$ cat src/rtl/lsu_seq_pkg.sv
// Shared types and constants for the LSU request sequencer.
package lsu_seq_pkg;

    typedef enum logic [1:0] {
        S_IDLE    = 2'd0,
        S_ISSUE0  = 2'd1,
        S_ISSUE1  = 2'd2,
        S_WAIT_RD = 2'd3
    } state_t;

    localparam logic CMD_RD = 1'b0;
    localparam logic CMD_WR = 1'b1;

    localparam logic W_BYTE = 1'b0;
    localparam logic W_WORD = 1'b1;

    // Part 0 is the request address, part 1 is address + 1 of a split word.
    localparam logic TID_P0 = 1'b0;
    localparam logic TID_P1 = 1'b1;

endpackage

$ cat src/rtl/lsu_rd_align.sv
// Read-return lane steering: turns one LSU return into its masked
// contribution to the 16-bit zero-extended core result.
module lsu_rd_align
    import lsu_seq_pkg::*;
(
    input  logic [15:0] rd_data,
    input  logic        t_id,
    input  logic        width,
    input  logic        split,
    input  logic        lane,
    output logic [15:0] contrib
);

    logic [7:0] sel_byte;

    // Pick the addressed byte, then place it in the result byte it owns.
    always_comb begin
        sel_byte = lane ? rd_data[15:8] : rd_data[7:0];
        contrib  = 16'h0000;
        if (width == W_WORD && !split)
            contrib = rd_data;
        else if (split && t_id == TID_P1)
            contrib = {sel_byte, 8'h00};
        else
            contrib = {8'h00, sel_byte};
    end

endmodule

$ cat src/rtl/lsu_seq_16b.sv
// Core-to-LSU request sequencer: one request at a time, unaligned words
// split into two byte transactions, read returns merged into one result.
module lsu_seq_16b
    import lsu_seq_pkg::*;
(
    input  logic        clk,
    input  logic        a_rst,
    input  logic        cpu_req,
    output logic        cpu_ack,
    input  logic        cpu_cmd,
    input  logic        cpu_width,
    input  logic [15:0] cpu_addr,
    input  logic [15:0] cpu_wdata,
    output logic        cpu_done,
    output logic [15:0] cpu_rdata,
    output logic        cpu_busy,
    output logic [15:0] rq_addr,
    output logic [15:0] rq_data,
    output logic        rq_width,
    output logic        rq_cmd,
    output logic        rq_t_id,
    output logic        rq_wr_addr,
    output logic        rq_start,
    input  logic        rq_ack,
    input  logic        rd_valid,
    input  logic        rd_t_id,
    input  logic [15:0] rd_data
);

    state_t      state;
    logic        cmd_q, width_q, split_q;
    logic        got0, got1;
    logic [15:0] addr_q, wdata_q, acc_q;

    logic        issuing, p0_issued, p1_issued, cap;
    logic        got0_n, got1_n, all_got, lane;
    logic [15:0] addr_p1, contrib, merged;

    assign cpu_ack    = cpu_req & (state == S_IDLE);
    assign cpu_busy   = (state != S_IDLE);
    assign rq_wr_addr = 1'b1;
    assign addr_p1    = addr_q + 16'd1;
    assign issuing    = (state == S_ISSUE0) | (state == S_ISSUE1);

    // Transaction fields decode purely from state and latched request.
    always_comb begin
        rq_start = issuing;
        rq_t_id  = (state == S_ISSUE1) ? TID_P1 : TID_P0;
        rq_cmd   = issuing ? cmd_q : CMD_RD;
        rq_addr  = 16'h0000;
        rq_width = W_BYTE;
        rq_data  = 16'h0000;
        if (state == S_ISSUE0) begin
            rq_addr  = addr_q;
            rq_width = width_q & ~split_q;
            if (cmd_q == CMD_WR)
                rq_data = (width_q & ~split_q) ? wdata_q : {2{wdata_q[7:0]}};
        end else if (state == S_ISSUE1) begin
            rq_addr = addr_p1;
            if (cmd_q == CMD_WR)
                rq_data = {2{wdata_q[15:8]}};
        end
    end

    // A part counts as issued from its own ack cycle onward, so a return
    // in the same cycle as that ack is still accepted.
    always_comb begin
        p0_issued = ((state == S_ISSUE0) & rq_ack) | (state == S_ISSUE1) |
                    (state == S_WAIT_RD);
        p1_issued = split_q & (((state == S_ISSUE1) & rq_ack) | (state == S_WAIT_RD));
        cap       = rd_valid & (cmd_q == CMD_RD) &
                    ((rd_t_id == TID_P0) ? (p0_issued & ~got0) : (p1_issued & ~got1));
        got0_n    = got0 | (cap & (rd_t_id == TID_P0));
        got1_n    = got1 | (cap & (rd_t_id == TID_P1));
        all_got   = got0_n & (~split_q | got1_n);
        // Lane comes from the returning part's own address, not the one
        // currently on rq_addr (part 0 may return while part 1 issues).
        lane      = (rd_t_id == TID_P1) ? addr_p1[0] : addr_q[0];
        merged    = acc_q | (cap ? contrib : 16'h0000);
    end

    lsu_rd_align u_align (
        .rd_data (rd_data),
        .t_id    (rd_t_id),
        .width   (width_q),
        .split   (split_q),
        .lane    (lane),
        .contrib (contrib)
    );

    // Sequencer FSM with registered completion pulse and read result.
    always_ff @(posedge clk) begin
        if (a_rst) begin
            state     <= S_IDLE;
            cmd_q     <= CMD_RD;
            width_q   <= W_BYTE;
            split_q   <= 1'b0;
            addr_q    <= 16'h0000;
            wdata_q   <= 16'h0000;
            got0      <= 1'b0;
            got1      <= 1'b0;
            acc_q     <= 16'h0000;
            cpu_done  <= 1'b0;
            cpu_rdata <= 16'h0000;
        end else begin
            cpu_done  <= 1'b0;
            cpu_rdata <= 16'h0000;
            got0      <= got0_n;
            got1      <= got1_n;
            acc_q     <= merged;
            case (state)
                S_IDLE: begin
                    if (cpu_ack) begin
                        cmd_q   <= cpu_cmd;
                        width_q <= cpu_width;
                        addr_q  <= cpu_addr;
                        wdata_q <= cpu_wdata;
                        split_q <= cpu_width & cpu_addr[0];
                        got0    <= 1'b0;
                        got1    <= 1'b0;
                        acc_q   <= 16'h0000;
                        state   <= S_ISSUE0;
                    end
                end
                S_ISSUE0: begin
                    if (rq_ack) begin
                        if (split_q) begin
                            state <= S_ISSUE1;
                        end else if (cmd_q == CMD_WR) begin
                            state    <= S_IDLE;
                            cpu_done <= 1'b1;
                        end else if (all_got) begin
                            state     <= S_IDLE;
                            cpu_done  <= 1'b1;
                            cpu_rdata <= merged;
                        end else begin
                            state <= S_WAIT_RD;
                        end
                    end
                end
                S_ISSUE1: begin
                    if (rq_ack) begin
                        if (cmd_q == CMD_WR) begin
                            state    <= S_IDLE;
                            cpu_done <= 1'b1;
                        end else if (all_got) begin
                            state     <= S_IDLE;
                            cpu_done  <= 1'b1;
                            cpu_rdata <= merged;
                        end else begin
                            state <= S_WAIT_RD;
                        end
                    end
                end
                S_WAIT_RD: begin
                    if (all_got) begin
                        state     <= S_IDLE;
                        cpu_done  <= 1'b1;
                        cpu_rdata <= merged;
                    end
                end
                default: state <= S_IDLE;
            endcase
        end
    end

endmodule
$ cat config.mk
export PLATFORM = asap7
export DESIGN_NAME = lsu_seq_16b
export DESIGN_NICKNAME = d
export VERILOG_FILES = /design/src/rtl/lsu_seq_pkg.sv /design/src/rtl/lsu_rd_align.sv /design/src/rtl/lsu_seq_16b.sv
export SDC_FILE = /design/constraint.sdc
export NUM_CORES = 1
export LEC_CHECK = 0
export ABC_AREA = 1
export BUFFER_PORTS_ARGS = -buffer_cell BUFx4_ASAP7_75t_R
export CAP_MARGIN = 40
export CELL_PAD_IN_SITES_DETAIL_PLACEMENT = 0
export CELL_PAD_IN_SITES_GLOBAL_PLACEMENT = 2
export CORE_ASPECT_RATIO = 2
export CORE_UTILIZATION = 31
export CORNER = WC
export CTS_BUF_LIST = BUFx16f_ASAP7_75t_R
export CTS_CLUSTER_SIZE = 28
export DETAILED_ROUTE_END_ITERATION = 8
export PLACE_DENSITY_LB_ADDON = 0.3
export SLEW_MARGIN = 30
export SYNTH_ARGS = -nofsm -noshare
export SYNTH_HDL_FRONTEND = slang
export SYNTH_SLANG_ARGS = --single-unit
$ cat constraint.sdc
# times in ps, capacitances in fF
create_clock -name clk -period 410 [get_ports clk]
set_clock_uncertainty 5 [all_clocks]
set_input_delay 61.5 -clock clk [delete_from_list [all_inputs] [get_ports clk]]
set_output_delay 61.5 -clock clk [all_outputs]
set_load 1 [all_outputs]
Yosys cells after proc, flatten, opt, wreduce, memory -nomap -nowiden
Index checks and enable logic that the tools add are counted.
W data, S select, Z words.

operators by class
  bitwise operators = 26
  add/subtract/negate cells = 1
  reduce and logical (&&, ||, !) cells = 7
  muxes and demuxes = 42
  eq/ne operators = 7

operators with widths
  cell                     number
  $mux W16                 17
  $pmux W16 S3             1
  $add A16 B1 Y16 const B  1
  $or A16 B16 Y16          1
  $mux W1                  14
  $mux W2                  7
  $and A1 B1 Y1            13
  $mux W8                  1
  $ne A2 B2 Y1 const B     4
  $pmux W2 S4              1
  $or A1 B1 Y1             7
  $not A1 Y1               5
  $eq A2 B2 Y1 const B     2
  $reduce_and A4 Y1        1
  $pmux W1 S3              1
  $eq A2 B1 Y1 const B     1
  $logic_and A1 B1 Y1      2
  $logic_not A2 Y1         1
  $reduce_and A2 Y1        1
  $reduce_bool A2 Y1       1
  $logic_not A1 Y1         1

storage, ports and cells
  register bits = 72
  output and inout port bits = 56
  input bits = 56
  logic and storage cells = 94

Longest topological paths before layout
Gate-level depths: netlist (run 1).

  word-level depth = 16
  gate-level depth with buffers = 11
  gate-level depth less buffers = 9

Modules after synthesis
A second synthesis (run 1) with hierarchy kept.

unflattened totals
  cell total of the unflattened synthesis = 535
  area total of the unflattened synthesis = 64.385 sq um

by module, submodules not included
  module        cells each  sequential area each (sq um)  area an instance (sq um)  instances
  lsu_seq_16b   463         20.995                        57.781                    1
  lsu_rd_align  72          0.000                         6.605                     1

Worst setup path before layout (run 1)
Ideal clock, no wire load.

  path kind = register to register
  start = register state[0]
  end = register cpu_rdata[0]
  clock period less this slack = 454.9 ps
  cell stages (with the launch flop) = 11
  path buffers = 2
  arrival time = 420.7 ps
  setup slack = -44.9 ps
  library setup time = 29.2 ps
  required time = 375.8 ps
  path through = DFFHQNx1 BUFx12f INVx1 NAND2x1 NAND2x2 AND3x1 AO21x1 AND3x4 NAND2x2 BUFx12f NOR2x2

between the ends
  longest elaborated chain between the ends = 16
  elaborated cells on any way between the ends = 27
  classes of those cells = eq/ne: 3; mux: 8; bitwise: 16

RTL lines
  element                                               RTL line                                                    source
  from (decl)                                           lsu_seq_16b.sv:30                                           state_t state;
  from (signal assigned)                                lsu_seq_16b.sv:94                                           state <= S_IDLE;
  from (signal assigned)                                lsu_seq_16b.sv:122                                          state <= S_ISSUE0;
  from (signal assigned)                                lsu_seq_16b.sv:128                                          state <= S_ISSUE1;
  $eq A2 B1 Y1 / $eq A2 B2 Y1 (equally long branches)   lsu_seq_16b.sv:68, lsu_seq_16b.sv:111, lsu_seq_16b.sv:70
  $and A1 B1 Y1, on equally long branches               lsu_seq_16b.sv:68, lsu_seq_16b.sv:70
  $or A1 B1 Y1, on equally long branches                lsu_seq_16b.sv:68, lsu_seq_16b.sv:70
  $or A1 B1 Y1 / $and A1 B1 Y1 (equally long branches)  lsu_seq_16b.sv:68, lsu_seq_16b.sv:70
  $and A1 B1 Y1                                         lsu_seq_16b.sv:72                                           ((rd_t_id == TID_P0) ? (p0_issued & ~got0) : (p1_issued & ~got1));
  $mux W1                                               lsu_seq_16b.sv:72
  $and A1 B1 Y1                                         lsu_seq_16b.sv:71                                           cap = rd_valid & (cmd_q == CMD_RD) &
  $and A1 B1 Y1                                         lsu_seq_16b.sv:74                                           got1_n = got1 | (cap & (rd_t_id == TID_P1));
  $or A1 B1 Y1                                          lsu_seq_16b.sv:74
  $or A1 B1 Y1                                          lsu_seq_16b.sv:75                                           all_got = got0_n & (~split_q | got1_n);
  $and A1 B1 Y1                                         lsu_seq_16b.sv:75
  $mux W16                                              lsu_seq_16b.sv:132, lsu_seq_16b.sv:146, lsu_seq_16b.sv:156
  $mux W16                                              lsu_seq_16b.sv:129                                          end else if (cmd_q == CMD_WR) begin
  $mux W16                                              lsu_seq_16b.sv:127                                          if (split_q) begin
  $mux W16                                              lsu_seq_16b.sv:126                                          if (rq_ack) begin
  $pmux W16 S3 *                                        lsu_seq_16b.sv:111                                          case (state)
  to (signal assigned)                                  lsu_seq_16b.sv:135                                          cpu_rdata <= merged;
  to (signal assigned)                                  lsu_seq_16b.sv:149                                          cpu_rdata <= merged;
  to (signal assigned)                                  lsu_seq_16b.sv:159                                          cpu_rdata <= merged;
  to (decl)                                             lsu_seq_16b.sv:15                                           output logic [15:0] cpu_rdata,

Every way passes the cells marked *; elsewhere a longest branch is shown, timed or not.
A chain may end at the register's enable or synchronous reset.

Worst setup path in the final report (run 1)
  start = register addr_q[0]
  end = output rq_addr[13]

between the ends
  longest elaborated chain between the ends = 3

RTL lines
  element                 RTL line            source
  from (decl)             lsu_seq_16b.sv:33   logic [15:0] addr_q, wdata_q, acc_q;
  from (signal assigned)  lsu_seq_16b.sv:116  addr_q <= cpu_addr;
  $add A16 B1 Y16         lsu_seq_16b.sv:42   assign addr_p1 = addr_q + 16'd1;
  $mux W16                lsu_seq_16b.sv:58   end else if (state == S_ISSUE1) begin
  $mux W16                lsu_seq_16b.sv:53   if (state == S_ISSUE0) begin
  to (decl)               lsu_seq_16b.sv:17   output logic [15:0] rq_addr,

No other way between the ends.

==> results of run 1 <==
## power groups by stage
stage	Sequential [mW]	Combinational [mW]	Clock, mW
2_1_floorplan	0.202	0.133	0
3_3_place_gp	0.202	0.191	0
3_5_place_dp	0.202	0.191	0
4_1_cts	0.198	0.239	0.209
5_1_grt	0.199	0.251	0.215
6_report	0.198	0.239	0.206
## critical path: cells and delay by family (launching register included)
| family | cells | cell delay (ps) |
|---|---|---|
| AND/OR/NAND/NOR | 8 | 246 |
| flip-flops | 1 | 91 |
| buffers and inverters | 1 | 29 |
## metal layers
layer	vias to the layer above	global-route usage (%)
M7	-	0
M1	1986	-
M4	47	2.31
M5	0	2.72
M2	2453	12.8
M6	0	0
M3	197	17.9
## stage by stage
| step | utilization (%) | hold slack, ps | setup slack, ps | setup TNS, ps | std cells |
|---|---|---|---|---|---|
| floorplan | - | 68.0 | -30.5 | -402 | 510 |
| global placement | 40.6 | 94.4 | -38.9 | -1267 | 784 |
| detailed placement | 40.6 | 94.5 | -42.2 | -1546 | 784 |
| CTS | 45.7 | 34.8 | -92.4 | -3572 | 830 |
| global route | 45.9 | 35.4 | -107 | -4350 | 830 |
| finish | 45.9 | 38.4 | -89.0 | -3274 | 830 |
## layout by cell type (no fill, tap or decap), drive strengths merged, types with 17 or more instances in the layout
master and n:
AO32 17, AO21 33, INV 99, AOI21 28, NOR2 65, OA21 51, DFFHQN 72, BUF 214
NAND2 27, AND3 19
## what timing repair did
item / 4_1_cts / 5_1_grt
pin swaps: 55 / 46
gates cloned: 7 / 0
endpoints found under the setup margin: 72 / 95
resized for setup: 134 / 12
setup buffers: 26 / 4
## final timing paths
check	startpoint	to	slack, ps	depth (start not counted)
max	addr_q[0]$_SDFFE_PP0P_	rq_addr[13]	-89	9
min	cpu_addr[9]	addr_q[9]$_SDFFE_PP0P_	38	2
max reg2reg	state[0]$_SDFFE_PP0P_	cpu_rdata[5]$_SDFF_PP0_	-60	11
min reg2reg	acc_q[5]$_SDFF_PP0_	cpu_rdata[5]$_SDFF_PP0_	91	3
## sequential cells by signal (all words and copies together) (netlist names)
register and flops:
got0 1, cpu_done 1, cpu_rdata 16, state 2, cmd_q 1, split_q 1
width_q 1, got1 1, wdata_q 16, acc_q 16, addr_q 16
## cells by family after synthesis
group           count (synthesis)  synth area share, %
buf+inv                       139                 13.2
simple gates                  145                 24.8
flops                          72                 34.6
compound gates                152                 27.1
other cells                     1               0.0722
xor+xnor                        1                0.265
## cell type report
class,count,area share (%)
clock buffer,10,3.66
sequential,72,23.9
multi-input combinational,300,37.6
tap,144,4.79
inverter,93,4.91
timing repair buffer,204,24.6
clock inverter,6,0.432
tie,1,0.0499
==> results_dict.tcl, run 1 <==
set metrics [dict create \
    core_area_um2 191 \
    regArea_um2 21.0 \
    nets 737 \
    hold_viol 0 \
    drtPass1Iterations 2 \
    dpl.hpwl_um 1190 \
    overflow 0 \
    setup_viol 68 \
    synthArstFlopShare_pct 0 \
    dieHeight_um 21.8 \
    drc 0 \
    synth_cell_types 31 \
    post_drt_wl_per_cell_um 1.85 \
    num-fill-cells 1045 \
    drv_cap 0 \
    die_w_um 11.9 \
    critPathSlowestCell "DFFHQNx1" \
    multi_input_area_um2 33.0 \
    netlist_instances 510 \
    drive_above_1_share_pct 47.2 \
    synth_top_cell_by_area "DFFHQNx1" \
    grt_pass1_vias 4827 \
    worstPathArrival_ps 433 \
    critPathMaxFanout 3 \
    worstMarginPinSlew_ps 203 \
    gp_congestion 0.531 \
    finalPower_mw 0.643 \
    drt-initial-drc-count 52 \
    vias 4683 \
    placed_area_um2 77.6 \
    switching_share_pct 30.3 \
    track_usage_pct 7.48 \
    start_util_pct 31.7 \
    drv_slew 0 \
    cts_tree "built" \
    fmax_ghz 2.00 \
    final_area_um2 87.7 \
    max_slew_margin_pct 36.6 \
    clkTransAtPathRegs_ps 16 \
    clk_latency_ps 66 \
    grt_pass1_wl_um 2420 \
    p_leak_nw 1320 \
    wirelength_um 1530 \
    switching_power_mw 0.195 \
    cts_hold_buffers 0 \
    critPathKind "flip-flop to output port" \
    wl_m4_um 112 \
    status "complete, but fails checks" \
    powerDensity_mw_per_mm2 7340 \
    cp_cell_sequence "NOR2x1, AND2x2, AND4x1, NAND2x1, OR2x2, NOR2x2, AND2x2, NOR2x1, BUFx4f" \
    grt_max_degree 26 \
    ys_seq_area_share_pct 34.6 \
    max_stage_delay_ps 91 \
    ios 112 \
    synth_most_common_cell "INVx1" \
    power_frac_comb_pct 37.2 \
    syn-num-nets 566 \
    rows 72 \
    crit_path_end_kind "output port" \
    period_minus_slack_ps 499 \
    ctsRootBufferMaster "BUFx16f" \
    io_buffer_count 110 \
    required_ps 344 \
    top_layer "M5" \
    synth.top_cell.area_share_pct 34.6 \
    p_int_mw 0.447 \
    violations "setup timing" \
    dieArea_um2 259 \
    seq_power_share_pct 30.8 \
    synth_seq_cells 72 \
    yosys-top-cells-area "DFFHQNx1 (35%), OA21x2 (8.6%), NOR2x1 (7.8%)" \
    ys.flop_type "DFFHQNx1" \
    synth_area_um2 60.6 \
    start_kind "flip-flop" \
    diodes 0 \
    clockBufferDepth 2 \
    hp-class "input port to flip-flop" \
    synth_warnings 1 \
    numCtsBuffers 9 \
    finalWorstSetupSlack_ps -89.0 \
    fin_crit_sh_pct 122 \
    m2Wirelength_um 478 \
    areaGrowthSynthToFinish_pct 44.7 \
    clkPwrFrac_pct 32.0 \
    wl_m3_um 886 \
    antenna_left 0 \
    cts_max_level 3 \
    clock-sinks 72 \
    vdd_drop_max_mv 3.19 \
    synth_common_cells "INVx1 (93), DFFHQNx1 (72), NOR2x1 (54)" \
    viasPerCell 5.64 \
    syn_area_per_cell_um2 0.119 \
    rsz0062_at_grt "yes" \
]
Power figures use the tool's default switching activity.
==> run 2, diff against run 1 <==
--- a/config.mk
+++ b/config.mk
@@ -10,13 +10,14 @@
 export CAP_MARGIN = 40
 export CELL_PAD_IN_SITES_DETAIL_PLACEMENT = 0
 export CELL_PAD_IN_SITES_GLOBAL_PLACEMENT = 2
-export CORE_ASPECT_RATIO = 2
+export CORE_ASPECT_RATIO = 0.8
 export CORE_UTILIZATION = 31
 export CORNER = WC
 export CTS_BUF_LIST = BUFx16f_ASAP7_75t_R
 export CTS_CLUSTER_SIZE = 28
 export DETAILED_ROUTE_END_ITERATION = 8
 export PLACE_DENSITY_LB_ADDON = 0.3
+export SKIP_CTS_REPAIR_TIMING = 1
 export SLEW_MARGIN = 30
 export SYNTH_ARGS = -nofsm -noshare
 export SYNTH_HDL_FRONTEND = slang
==> run 2 against run 1 <==
Net effect:
- the flow still finishes with violations (setup timing)
- via count grew 2.0%
- final cell count decreased by 6.9%
- worst hold slack got worse by 1.1 ps
- count of clock-buffer cells in the layout grew 2
- core utilization decreased by 1.6 points
- global-route usage fell by 0.50 points
- register-to-register slack worse by 14 ps
- die area is 1.2% lower
- design area is 2.1% lower
- fmax is 1.3% higher
- clock power is 14% higher
- combinational power decreased by 3%
- largest cell class unchanged
==> results_dict.tcl, run 2 (same netlist as run 1, synthesis figures left out) <==
set metrics [dict create \
    r2r_end "acc_q[2]$_SDFF_PP0_" \
    io_buffer_count 110 \
    grt_pass1_wl_um 2240 \
    drt-initial-drc-count 60 \
    worstPathArrival_ps 426 \
    start_kind "flip-flop" \
    mostFrequentLayoutCell "INVx1" \
    cp_num_buf_inv 1 \
    clock-sinks 72 \
    required_ps 344 \
    vdd_drop_max_mv 2.86 \
    wirelength_um 1490 \
    grt_max_degree 26 \
    finalPower_mw 0.664 \
    violations "setup timing" \
    cp_cell_sequence "NOR2x1, AND2x2, AND4x1, NAND2x1, OR2x2, NOR2x2, AND2x2, NOR2x1, BUFx4f" \
    drtPass1Iterations 3 \
    drive_above_1_share_pct 46.5 \
    cts_tree "built" \
    finalWorstSetupSlack_ps -82.7 \
    dpl.cell_count 732 \
    grt_pass1_vias 4616 \
    rows 46 \
    dpl.hpwl_um 1110 \
    gp_congestion 0.546 \
    diodes 0 \
    crit_path_end_kind "output port" \
    dieHeight_um 14.5 \
    max_slew_margin_pct 45.8 \
    track_usage_pct 6.98 \
    areaGrowthSynthToFinish_pct 41.6 \
    vias 4776 \
    hold_viol 0 \
    fin_tns_setup_ps -3989 \
    critPathMaxFanout 3 \
    instances_no_fill 773 \
    hp-class "input port to flip-flop" \
    worst-path-stages 9 \
    viasPerCell 6.18 \
    crit_path_start "addr_q[0]$_SDFFE_PP0P_" \
    wl_m4_um 117 \
    worstMarginPinSlew_ps 174 \
    die_w_um 17.6 \
    ios 112 \
    powerDensity_mw_per_mm2 7730 \
    status "complete, but fails checks" \
    start_util_pct 31.3 \
    clockBufferDepth 2 \
    drv_cap 0 \
    max_stage_delay_ps 88 \
    drc 0 \
    cts_max_level 3 \
    wl_m3_um 662 \
    rsz0062_at_grt "yes" \
    ctsRootBufferMaster "BUFx16f" \
    overflow 0 \
    rrSetupSlack_ps -74 \
    antenna_left 0 \
    critPathSlowestCell "DFFHQNx1" \
    m2Wirelength_um 640 \
    clkTransAtPathRegs_ps 15 \
    final_area_um2 85.8 \
    endpoint "rq_addr[13]" \
    rr_startpoint "addr_q[0]$_SDFFE_PP0P_" \
    placed_area_um2 76.7 \
    setup_viol 70 \
    drv_slew 0 \
    p_leak_nw 1310 \
    place_ws_ps -32.8 \
    final_cell_mix "INVx1 (87), BUFx4 (75), DFFHQNx1 (72), OA21x2 (51), NOR2x1 (47)" \
    post_drt_wl_per_cell_um 1.92 \
    nets 732 \
    period_minus_slack_ps 493 \
    critPathKind "flip-flop to output port" \
    reg2regPathDepth 9 \
    numCtsBuffers 9 \
    cp_top_family "simple AND/OR/NAND/NOR gates" \
    core_area_um2 194 \
    fin_crit_sh_pct 120 \
    dieArea_um2 256 \
    fmax_ghz 2.03 \
    clk_latency_ps 66 \
]
==> run 2: changes by cell type in the layout (fill, tap and decap cells not counted), sizes merged <==
cell	before	now
INV	99	97
BUF	214	212
NOR2	65	64
==> run 2: how the worst min path moves through the flow <==
stage / from / end / slack, ps / cells after the start
after global placement: acc_q[6]$_SDFF_PP0_ / acc_q[6]$_SDFF_PP0_ / 93 / 3
after detailed placement: acc_q[6]$_SDFF_PP0_ / acc_q[6]$_SDFF_PP0_ / 94 / 3
after global routing: cpu_addr[9] / addr_q[9]$_SDFFE_PP0P_ / 35 / 2
after floorplan: cpu_addr[10] / addr_q[10]$_SDFFE_PP0P_ / 68 / 1
after CTS: cpu_addr[8] / addr_q[8]$_SDFFE_PP0P_ / 35 / 2
final: cpu_addr[14] / addr_q[14]$_SDFFE_PP0P_ / 37 / 2
==> run 2: power breakdown <==
part	total (mW)	internal [mW]	leakage, nW	switching (mW)
registers	0.198	0.189	190	0.00909
clock network	0.235	0.159	89.5	0.0755
logic	0.231	0.121	1030	0.109
==> run 2: per-layer routing <==
metal | up-vias | part of all wire (%) | GRT usage [%]
M1 | 1974 | - | -
M2 | 2492 | 43 | 16.6
M3 | 235 | 45 | 12.4
M4 | 75 | 7.9 | 2.65
M5 | 0 | 4.4 | 2.72
M6 | 0 | 0 | 0
M7 | - | 0 | 0
==> run 2: worst register-to-register path, stage delays in order, from the launching register on <==
cell,delay (ps)
DFFHQNx1,88
BUFx2,40
BUFx3,27
BUFx2,35
XOR2x2,82
NOR2x1,35
AO21x1,45
OAI22x1,35
AOI21x1,45
NOR3x1,22
==> run 2: layout make-up <==
cell class	count	area (um^2)
tie cells	1	0.0437
multi-input cells	299	32.8
repair buffers	200	21.0
clock buffers	12	3.85
inverters	93	4.21
flip-flops and latches	72	21.0
fillers	1040	108
clock inverters	4	0.306
well taps	92	2.68
==> run 2: through the flow <==
step	utilization (%)	hold slack (ps)
final	44.3	37.3
after global routing	44.3	35.2
after CTS	41.7	34.8
after detailed placement	39.6	94.1
after global placement	39.6	92.8
after floorplan	-	68.0
==> run 3, diff against run 2 <==
--- a/config.mk
+++ b/config.mk
@@ -10,7 +10,7 @@
 export CAP_MARGIN = 40
 export CELL_PAD_IN_SITES_DETAIL_PLACEMENT = 0
 export CELL_PAD_IN_SITES_GLOBAL_PLACEMENT = 2
-export CORE_ASPECT_RATIO = 0.8
+export CORE_ASPECT_RATIO = 0.7
 export CORE_UTILIZATION = 31
 export CORNER = WC
 export CTS_BUF_LIST = BUFx16f_ASAP7_75t_R
==> run 3 against run 2 <==
Net effect:
- the flow still finishes with violations (setup timing)
- final cell count grew 0.52%
- wire length up 4.8%
- sequential share of layout area decreased by 0.21 points
- global-route usage is 0.080 points higher
- via count up 1.9%
- flip-flop and latch count unchanged
- critical path depth unchanged
- setup slack got worse by 13 ps
- sequential power about the same
- first-iteration DRC count increased by 33%
- critical path type unchanged
- largest cell class unchanged
==> results_dict.tcl, run 3 (same netlist as run 1, synthesis figures left out) <==
set metrics [dict create \
    status "complete, but fails checks" \
    violations "setup timing" \
    ctsRootBufferMaster "BUFx16f" \
    cp_cell_sequence "NOR2x1, AND2x2, BUFx2, AND3x1, AND2x2, INVx1, AO21x1, NOR2x1, BUFx4" \
    max_slew_margin_pct 47.6 \
    critPathMaxFanout 4 \
    nets 742 \
    dieHeight_um 13.7 \
    start_kind "flip-flop" \
    drv_slew 0 \
    cts_max_level 3 \
    final_area_um2 86.6 \
    grt_pass1_vias 4522 \
    worstMarginPinSlew_ps 168 \
    clockBufferDepth 2 \
    setup_viol 56 \
    drc 0 \
    core_area_um2 194 \
    io_buffer_count 110 \
    diodes 0 \
    antenna_left 0 \
    mostFrequentLayoutCell "INVx1" \
    numCtsBuffers 9 \
    drtPass1Iterations 4 \
    vias 4867 \
    ios 112 \
    required_ps 344 \
    clkTransAtPathRegs_ps 16 \
    cp_num_buf_inv 3 \
    powerDensity_mw_per_mm2 7740 \
    num-fill-cells 1024 \
    finalWorstSetupSlack_ps -95.5 \
    vdd_drop_max_mv 5.36 \
    hp-class "input port to flip-flop" \
    wirelength_um 1560 \
    fin_tns_setup_ps -3238 \
    dpl.hpwl_um 1140 \
    p_leak_nw 1350 \
    finalPower_mw 0.670 \
    hold_viol 0 \
    fin_crit_sh_pct 123 \
    drv_cap 0 \
    clock-sinks 72 \
    cts_tree "built" \
    critPathSlowestCell "DFFHQNx1" \
    placed_area_um2 76.2 \
    cp_top_family "simple AND/OR/NAND/NOR gates" \
    grt_max_degree 26 \
    die_w_um 18.7 \
    rows 43 \
    grt_pass1_wl_um 2290 \
    fmax_ghz 1.98 \
    drive_above_1_share_pct 46.5 \
    overflow 0 \
    areaGrowthSynthToFinish_pct 42.9 \
    post_drt_wl_per_cell_um 2.00 \
    viasPerCell 6.26 \
    drt-initial-drc-count 80 \
    final_cell_mix "INVx1 (88), BUFx4 (84), DFFHQNx1 (72), BUFx2 (52)" \
    start_util_pct 31.3 \
    gp_congestion 0.550 \
    track_usage_pct 7.06 \
    worstPathArrival_ps 439 \
    rsz0062_at_grt "yes" \
    dieArea_um2 256 \
    crit_path_end_kind "output port" \
    period_minus_slack_ps 506 \
    max_stage_delay_ps 91 \
    clk_latency_ps 66 \
    critPathKind "flip-flop to output port" \
]
[run 3: per-layer routing]
layer | part of all wire (%) | GRT usage (%) | up-vias | wire length, um
M1 | - | - | 1994 | -
M2 | 43 | 17.2 | 2531 | 667
M3 | 42 | 11.8 | 274 | 656
M4 | 11 | 3.51 | 68 | 173
M5 | 3.8 | 2.40 | 0 | 59
M6 | 0 | 0 | 0 | 0
M7 | 0 | 0 | - | 0
[run 3: layout make-up]
class	instances	area (um^2)	share of cell area [%]
Tap cell	86	2.51	2.90
Clock inverter	4	0.321	0.370
Clock buffer	12	3.85	4.45
Multi-Input combinational cell	299	32.5	37.5
Sequential cell	72	21.0	24.2
Timing Repair Buffer	210	22.2	25.7
Inverter	93	4.20	4.85
Tie cell	1	0.0437	0.0505
[run 3: stage by stage]
step,hold slack [ps],instances,utilization (%),setup WS (ps)
after floorplan,68.0,510,-,-30.5
after global placement,93.2,724,39.3,-35.8
after detailed placement,93.6,724,39.3,-35.8
after CTS,26.6,740,41.5,-111
after global routing,27.1,777,44.7,-111
final,28.1,777,44.7,-95.5
[run 3: path summary, 6_finish.rpt]
check	slack [ps]	startpoint	depth (start not counted)	end
max reg2reg	-50	state[0]$_SDFFE_PP0P_	12	cpu_rdata[6]$_SDFF_PP0_
min	28	a_rst	2	state[1]$_SDFFE_PP0P_
max	-96	addr_q[3]$_SDFFE_PP0P_	9	rq_addr[8]
min reg2reg	91	acc_q[7]$_SDFF_PP0_	3	cpu_rdata[7]$_SDFF_PP0_
[run 3: report_power, final]
group	internal [mW]	total [mW]	leakage [nW]	switching [mW]
registers	0.189	0.198	190	0.00908
logic	0.124	0.236	1070	0.111
clock network	0.160	0.236	89.8	0.0763
